File: src/rtl/k_and_s_data_path_p.sv
// k_and_s_data_path_p: K&S data path (IR, PC, R0..R3, flags, ALU, optional iterative multiplier enabled by KS_DP_MUL_EN)
package k_and_s_pkg;
  typedef enum logic [4:0] {
    I_NOP, I_LOAD, I_STORE, I_MOVE, I_ADD, I_SUB, I_AND, I_OR, I_MUL,
    I_BRANCH, I_BZERO, I_BNEG, I_BOV, I_BNOV, I_BNNEG, I_BNZERO, I_HALT
  } decoded_instruction_type;
endpackage

module k_and_s_data_path_p
  import k_and_s_pkg::*;
#(
  parameter int DATA_W = 16,
  parameter int ADDR_W = 5
) (
  input  logic                    rst_n,
  input  logic                    clk,
  input  logic                    branch,
  input  logic                    pc_enable,
  input  logic                    ir_enable,
  input  logic                    addr_sel,
  input  logic                    c_sel,
  input  logic                    write_reg_enable,
  input  logic                    flags_reg_enable,
  input  logic [1:0]              operation,
  input  logic                    mul_start,
  output logic                    mul_busy,
  output logic                    mul_done,
  output decoded_instruction_type decoded_instruction,
  output logic                    zero_op,
  output logic                    neg_op,
  output logic                    unsigned_overflow,
  output logic                    signed_overflow,
  output logic [ADDR_W-1:0]       ram_addr,
  output logic [DATA_W-1:0]       data_out,
  input  logic [DATA_W-1:0]       data_in
);
  localparam int M = DATA_W - 1;
  logic [15:0]        ir;
  logic [ADDR_W-1:0]  pc, mem_addr;
  logic [DATA_W-1:0]  r [4];
  logic [1:0]         ra, rb, rc;
  logic               alu_fmt, is_br, is_mem;
  logic [DATA_W-1:0]  a_op, b_op, alu_out;
  logic [DATA_W:0]    sum, diff;
  logic               alu_uov, alu_sov;
  logic               wb;
  logic [1:0]         mc;
  logic [2*DATA_W-1:0] prod;
  logic               unused_ir7;
  assign unused_ir7 = ir[7];
  // opcode decode; anything unrecognised is a NOP
  always_comb begin
    decoded_instruction = I_NOP;
    case (ir[15:8])
      8'h81: decoded_instruction = I_LOAD;
      8'h82: decoded_instruction = I_STORE;
      8'h91: decoded_instruction = I_MOVE;
      8'hA1: decoded_instruction = I_ADD;
      8'hA2: decoded_instruction = I_SUB;
      8'hA3: decoded_instruction = I_AND;
      8'hA4: decoded_instruction = I_OR;
`ifdef KS_DP_MUL_EN
      8'hA5: decoded_instruction = I_MUL;
`endif
      8'h01: decoded_instruction = I_BRANCH;
      8'h02: decoded_instruction = I_BZERO;
      8'h03: decoded_instruction = I_BNEG;
      8'h05: decoded_instruction = I_BOV;
      8'h06: decoded_instruction = I_BNOV;
      8'h0A: decoded_instruction = I_BNNEG;
      8'h0B: decoded_instruction = I_BNZERO;
      8'hFF: decoded_instruction = I_HALT;
      default: decoded_instruction = I_NOP;
    endcase
  end
  assign alu_fmt  = decoded_instruction inside {I_ADD, I_SUB, I_AND, I_OR, I_MUL};
  assign is_br    = decoded_instruction inside {I_BRANCH, I_BZERO, I_BNEG, I_BOV, I_BNOV, I_BNNEG, I_BNZERO};
  assign is_mem   = is_br || decoded_instruction == I_LOAD || decoded_instruction == I_STORE;
  assign mem_addr = is_mem ? ir[ADDR_W-1:0] : '0;
  assign rc = decoded_instruction == I_LOAD ? ir[6:5] : decoded_instruction == I_MOVE ? ir[3:2] : alu_fmt ? ir[5:4] : 2'd0;
  assign ra = decoded_instruction == I_STORE ? ir[6:5] : (decoded_instruction == I_MOVE || alu_fmt) ? ir[1:0] : 2'd0;
  assign rb = decoded_instruction == I_MOVE ? ir[1:0] : alu_fmt ? ir[3:2] : 2'd0;
  assign a_op     = r[ra];
  assign b_op     = r[rb];
  assign data_out = a_op;
  assign ram_addr = addr_sel ? mem_addr : pc;
  // full-width ALU with carry/borrow and two's-complement overflow
  always_comb begin
    sum     = {1'b0, a_op} + {1'b0, b_op};
    diff    = {1'b0, a_op} - {1'b0, b_op};
    alu_out = operation == 2'b00 ? sum[M:0] : operation == 2'b01 ? diff[M:0] : operation == 2'b10 ? (a_op & b_op) : (a_op | b_op);
    alu_uov = operation == 2'b00 ? sum[DATA_W] : operation == 2'b01 ? diff[DATA_W] : 1'b0;
    alu_sov = operation == 2'b00 ? (a_op[M] == b_op[M]) && (sum[M] != a_op[M]) :
              operation == 2'b01 ? (a_op[M] != b_op[M]) && (diff[M] != a_op[M]) : 1'b0;
  end
`ifdef KS_DP_MUL_EN
  localparam int CNT_W = $clog2(DATA_W);
  localparam logic [CNT_W-1:0] LAST = CNT_W'(DATA_W - 2);
  typedef enum logic [1:0] {M_IDLE, M_RUN, M_WB} mul_state_t;
  mul_state_t          state, state_nx;
  logic [2*DATA_W-1:0] acc, mcand;
  logic [DATA_W-1:0]   mplier;
  logic [CNT_W-1:0]    cnt;
  logic                start_ok, done_q;
  assign start_ok = state == M_IDLE && mul_start && decoded_instruction == I_MUL;
  assign prod     = acc + (mplier[0] ? mcand : '0);
  assign wb       = state == M_WB;
  assign mul_busy = state != M_IDLE;
  assign mul_done = done_q;
  // multiplier state register
  always_ff @(posedge clk or negedge rst_n)
    if (!rst_n) state <= M_IDLE;
    else state <= state_nx;
  // RUN covers DATA_W-1 bits; the last bit is folded into the WB edge
  always_comb begin
    state_nx = state;
    state_nx = state == M_IDLE ? (start_ok ? M_RUN : M_IDLE) : state == M_RUN ? (cnt == LAST ? M_WB : M_RUN) : M_IDLE;
  end
  // operand capture and shift-add datapath
  always_ff @(posedge clk or negedge rst_n)
    if (!rst_n) begin
      acc    <= '0;
      mcand  <= '0;
      mplier <= '0;
      mc     <= '0;
      cnt    <= '0;
      done_q <= 1'b0;
    end else begin
      done_q <= wb;
      if (start_ok) begin
        acc    <= '0;
        mcand  <= {{DATA_W{1'b0}}, a_op};
        mplier <= b_op;
        mc     <= rc;
        cnt    <= '0;
      end else if (state != M_IDLE) begin
        acc    <= prod;
        mcand  <= mcand << 1;
        mplier <= mplier >> 1;
        cnt    <= cnt + 1'b1;
      end
    end
`else
  logic unused_mul;
  assign unused_mul = mul_start;
  assign wb       = 1'b0;
  assign mc       = 2'd0;
  assign prod     = '0;
  assign mul_busy = 1'b0;
  assign mul_done = 1'b0;
`endif
  // instruction register
  always_ff @(posedge clk or negedge rst_n)
    if (!rst_n) ir <= '0;
    else if (ir_enable) ir <= data_in[15:0];
  // program counter: branch target or wrapping increment
  always_ff @(posedge clk or negedge rst_n)
    if (!rst_n) pc <= '0;
    else if (pc_enable) pc <= branch ? mem_addr : pc + 1'b1;
  // register file; multiplier writeback overrides external writes
  always_ff @(posedge clk or negedge rst_n)
    if (!rst_n) r <= '{default: '0};
    else if (wb) r[mc] <= prod[M:0];
    else if (write_reg_enable) r[rc] <= c_sel ? data_in : alu_out;
  // flag register; multiplier writeback overrides ALU flag loads
  always_ff @(posedge clk or negedge rst_n)
    if (!rst_n) {zero_op, neg_op, unsigned_overflow, signed_overflow} <= '0;
    else if (wb) {zero_op, neg_op, unsigned_overflow, signed_overflow} <= {prod[M:0] == '0, prod[M], |prod[2*DATA_W-1:DATA_W], 1'b0};
    else if (flags_reg_enable) {zero_op, neg_op, unsigned_overflow, signed_overflow} <= {alu_out == '0, alu_out[M], alu_uov, alu_sov};
endmodule
File: config.mk
export PLATFORM = asap7
export DESIGN_NAME = k_and_s_data_path_p
export DESIGN_NICKNAME = d
export VERILOG_FILES = /design/src/rtl/k_and_s_data_path_p.sv
export SDC_FILE = /design/constraint.sdc
export NUM_CORES = 1
export LEC_CHECK = 0
export ABC_AREA = 1
export BUFFER_PORTS_ARGS = -buffer_cell BUFx2_ASAP7_75t_R
export CAP_MARGIN = 20
export CORE_MARGIN = 1.2
export CORE_UTILIZATION = 60
export CORNER = TC
export CTS_CLUSTER_SIZE = 25
export DETAILED_ROUTE_END_ITERATION = 8
export PLACE_DENSITY = 0.8
export SLEW_MARGIN = 10
export SYNTH_ARGS = -nofsm -noshare
export SYNTH_HDL_FRONTEND = slang
export SYNTH_SLANG_ARGS = --single-unit
File: constraint.sdc
# times in ps, capacitances in fF
create_clock -name clk -period 1470 [get_ports clk]
set_input_delay 220.5 -clock clk [delete_from_list [all_inputs] [get_ports clk]]
set_output_delay 220.5 -clock clk [all_outputs]
set_load 2 [all_outputs]
# After elaboration in Yosys (flattened, before gate mapping)
# Cells that the tools add are included.
[totals]
inputBits = 28
elab_cells = 96
out_inout_bits = 32
ff_bits = 89
[classes]
order_cmp = 4
n_eq_ne = 36
mux = 28
n_reduce_logical = 10
n_addsub = 3
bitwise = 5
[ops]
columns = ["cell", "n"]
rows = [
  ["$mux W16", 9],
  ["$pmux W5 S15", 1],
  ["$bmux W16 S2", 2],
  ["$bwmux W64", 1],
  ["$eq A8 B8 Y1 const B", 8],
  ["$eq A5 B4 Y1 const B", 8],
  ["$demux W16 S2", 1],
  ["$eq A5 B3 Y1 const B", 4],
  ["$add A16 B16 Y17", 1],
  ["$sub A16 B16 Y17", 1],
  ["$and A16 B16 Y16", 1],
  ["$eq A8 B2 Y1 const B", 2],
  ["$eq A8 B3 Y1 const B", 2],
  ["$eq A8 B4 Y1 const B", 2],
  ["$logic_not A16 Y1", 1],
  ["$or A16 B16 Y16", 1],
  ["$mux W5", 3],
  ["$mux W2", 7],
  ["$eq A5 B2 Y1 const B", 2],
  ["$ge A3 B3 Y1 const B", 3],
  ["$not A2 Y3", 3],
  ["$eq A8 B1 Y1 const B", 1],
  ["$reduce_bool A7 Y1", 1],
  ["$add A5 B1 Y5 const B", 1],
  ["11 further kinds", 20],
]

# Depth between registers and ports, before layout
[depth]
word_depth = 17
ltp_mapped = 27
ltp_nobuf = 25

# Worst setup path before layout
# OpenSTA, ideal clock, no wires.
[synth_path]
path_kind = "reg2reg"
start = "register ir[11]"
end = "register r[40] (netlist bit)"
path_stages_with_launch = 26
synth_period_minus_slack_ps = 622.7
required_time_ps = 1444.5
arrival_time_ps = 597.3
setup_time_ps = 25.5
path_buffers = 2
path_slack_ps = 847.3
path_cell_list = "DFFASRHQNx1 INVx2 NOR2x1 NAND2x1 AOI21x1 OAI21x1 NAND2x1 BUFx4f BUFx6f NOR2x1 NOR2x1 OAI21x1 INVx1 FAx1 INVx1 AOI21x1 OAI21x1 INVx1 NAND2x1 NAND2x1 AND2x2 OAI21x1 NAND2x1 AO21x1 OAI21x1 AOI21x1"
[synth_via]
elab_chain_len = 17
word_cells_on_any_way = 56
classes_between = "2 x add/sub; 2 x order compare; 23 x eq/ne; 21 x mux; 5 x bitwise; 3 x reduce/logical"
[synth_lines]
columns = ["item", "line", "text"]
rows = [
  ["from (decl)", "38", "logic [15:0] ir;"],
  ["from (signal assigned)", "155", "else if (ir_enable) ir <= data_in[15:0];"],
  ["$eq A8 B8 Y1, or another cell as far along", "54", "case (ir[15:8])"],
  ["$pmux W5 S15 *", "54", ""],
  ["parallel branches: the longest is 14 deep, another holds $sub A16 B16 Y17", "-", ""],
  ["$bwmux W64 *", "164", "else if (write_reg_enable) r[rc] <= c_sel ? data_in : alu_out;"],
  ["to (signal, indexed assignment)", "163", "else if (wb) r[mc] <= prod[M:0];"],
  ["to (signal, indexed assignment)", "164", ""],
  ["to (decl)", "40", "logic [DATA_W-1:0] r [4];"],
]
# Mark *: on every way between the ends. The select of a mux whose other input is x is not followed.
# A chain may end at the register's enable or synchronous reset.

# Worst setup path in the final report
[layout_path]
start = "register ir[9]"
end = "output port data_out[12]"
[layout_via]
elab_chain_len = 11
word_cells_on_any_way = 31
classes_between = "22 x eq/ne; 6 x mux; 1 x bitwise; 2 x reduce/logical"
[layout_lines]
columns = ["item", "line", "text"]
rows = [
  ["$eq A8 B8 Y1, or another cell as far along", "54", ""],
  ["$pmux W5 S15 *", "54", ""],
  ["$eq A5 B3 Y1 / $eq A5 B4 Y1 (equally long branches)", "76", "assign alu_fmt = decoded_instruction inside {I_ADD, I_SUB, I_AND, I_OR, I_MUL};"],
  ["$reduce_bool A5 Y1", "76", ""],
  ["$logic_or A1 B1 Y1", "81", "assign ra = decoded_instruction == I_STORE ? ir[6:5] : (decoded_instruction == I_MOVE || alu_fmt) ? ir[1:0] : ..."],
  ["$mux W2", "81", ""],
  ["$mux W2 *", "81", ""],
  ["$not A2 Y3 (not written as such) *", "83", "assign a_op = r[ra];"],
  ["$bmux W16 S2 *", "83", ""],
  ["$mux W16 (not written as such) * (2 in a row)", "83", ""],
  ["to (decl)", "34", "output logic [DATA_W-1:0] data_out,"],
]
# Mark *: on every way between the ends. The rest lies on a longest branch, timed or not. The select of a mux whose other input is x is not followed.

==> results.tsv <==
metric	value	unit
status	finished clean	
postRouteAntennaNets	0	
fin_setup_tns	0	ps
cts-root-buf	BUFx4	
postPlaceCellArea	154	um^2
syn_avg_cell_area	0.116	um^2
p_switching	0.195	mW
area_growth	6.61	%
clockBufferDepth	2	
wl_m4	480	um
critPathMaxFanout	25	
cts_setup_buffers	0	
finalSetupViolations	0	
min-delay-start	signed_overflow	
die_h	18.1	um
track_usage	12.8	%
chipWidth	18.1	um
slew_viol_final	0	
synth_top_area_share	22.7	%
min_path_type	reg -> reg	
cp-end-kind	output port	
htreeDepth	3	
reg2reg_depth	20	
overflow	0	
clock_sinks	88	
fp.dieArea	326	um^2
grt_pass1_vias	10200	
top_layer_used	M6	
grt_first_pass_wirelength	5.27	mm
routedWlPerCell	2.26	um
ys_types	39	
p_sw_share	52.6	%
io_pins	60	
async_flop_share	100	%
fmax	1110	MHz
leakagePower	110	nW
synth_area_leaders	DFFASRHQNx1 23%, AOI21x1 13%, NOR2x1 12%, OAI21x1 11%, NAND2x1 11%	
path_clk_slew	32	ps
internal_power	0.176	mW
startpoint_type	register	
wl_m2	1.15	mm
min_delay_path_depth	1	
holdPathEnd	signed_overflow	
power.total	0.371	mW
p_per_area	2370	nW/um^2
yosysMostFrequentCell	NOR2x1	
ctsResizeCount	0	
postCtsHoldBufs	0	
syn_inst	1274	
synth-seq-cells	88	
avgViaCountPerCell	7.57	
comb_power_share	65.0	%
start_util	61.3	%
power_frac_seq	23.1	%
synth-main-ff-cell	DFFASRHQNx1	
grt_setup_unrepaired	false	
num-nets-final	1416	
tightest_slew	245	ps
crit_type	reg -> out	
num_rows	57	
synthTopCellsByCount	194 x NOR2x1, 177 x NAND2x1, 167 x AOI21x1	
regToRegStartpoint	ir[9]	
rrSetupSlack	628	ps
reg2reg_to	r[29]	
post-route-util	65.3	%
ys_warn_count	1	
num_antenna_cells	0	
gp_congestion	0.619	
fp.coreArea	240	um^2
crit_arrival	681	ps
cts-buffers-inserted	9	
drtPass1Iterations	4	
drcViolationCount	0	
clkPwrFrac	11.9	%
peakVddDrop	895	uV
grt_max_degree	71	
clkLatencyLatePin	70	ps
vias	11400	
drtIter0Drc	180	
cts_tree	done	
drt_wl_total	3.41	mm
finalCritPeriodShare	61.4	%
hpwl	2.63	mm
fin_worst_skew	6.92	ps
yosysSeqAreaShare	22.7	%
port_buffers	56	
hold_viol_final	0	
route.m3.wl	1.70	mm
drv_cap	0	
drive_above_1_share	17.4	%
worstPathRequired	1250	ps
max_slew_margin	23.5	%
fin_area	157	um^2
yosysTopAreaCell	DFFASRHQNx1	
synth_area	147	um^2
finalCriticalPeriod	902	ps
==> worst max-delay path: stages (launching register included) <==
cell	delay (ps)
DFFASRHQNx1	97
NOR2x1	33
NAND2x2	17
NOR2x2	19
AND2x2	55
INVx1	86
NAND2x1	79
BUFx3	68
NAND2x1	20
AOI21x1	25
NOR2x1	40
INVx1	24
BUFx2	26
==> metal layers <==
layer,vias up,global-route usage [%]
M1,4259,-
M2,6233,30.1
M3,822,26.7
M4,77,3.07
M5,2,2.13
M6,0,0
M7,-,0
==> per-stage QoR <==
step	worst slack [ps]	std cells	hold WS, ps
after floorplan	847	1362	56.4
after global placement	655	1488	58.7
after detailed placement	647	1488	58.0
after CTS	579	1504	57.3
after global routing	548	1505	59.1
final	568	1505	57.7
==> logic make-up after synthesis <==
logic type / share of synthesized area, %
xor+xnor: 2.62
simple gates: 33.8
flops: 22.7
fa+ha+maj: 1.26
compound gates: 31.9
other cells: 0.0594
buf+inv: 7.74
==> sequential cells by signal (all words and copies together) (netlist names) <==
register           count
r                     64
ir                    15
pc                     5
neg_op                 1
signed_overflow        1
unsigned_overflow      1
zero_op                1
==> power by group through the flow <==
stage / Sequential, mW / Combinational, mW / Clock [mW]
final: 0.0859 / 0.241 / 0.0442
after detailed placement: 0.0878 / 0.239 / 0
after global routing: 0.0866 / 0.252 / 0.0469
after floorplan: 0.0861 / 0.211 / 0
after global placement: 0.0875 / 0.236 / 0
after CTS: 0.0859 / 0.239 / 0.0444
==> cell type report <==
type / instances / area [um^2]
clock inverter: 6 / 1.04
tap: 114 / 3.32
tie: 90 / 3.94
inverter: 155 / 6.87
multi-input combinational: 979 / 102
sequential: 88 / 33.4
timing repair buffer: 63 / 4.94
clock buffer: 10 / 1.09
fill: 1392 / 83.3
==> cells in the final DEF (no fill, tap or decap), drive strengths merged, types with 5 or more instances in the layout <==
cell type  count
AND2          78
AO21          82
OA211          5
NAND3         20
AND3           8
AOI21        167
NOR3          15
DFFASRHQN     88
XOR2          23
OR3            6
OA21          15
OAI21        135
BUF           73
NAND2        189
INV          159
MAJ           11
TIEHI         88
NOR2         203
==> worst max-delay path by stage <==
stage	from	to	slack, ps	cells after the start
after detailed placement	ir[9]	r[47]	647	22
after floorplan	ir[11]	r[40]	847	25
final	ir[9]	data_out[12]	568	12
after CTS	ir[9]	data_out[12]	579	12
after global routing	ir[9]	data_out[12]	548	12
after global placement	ir[9]	r[29]	655	20
Power figures use the tool's default switching activity.
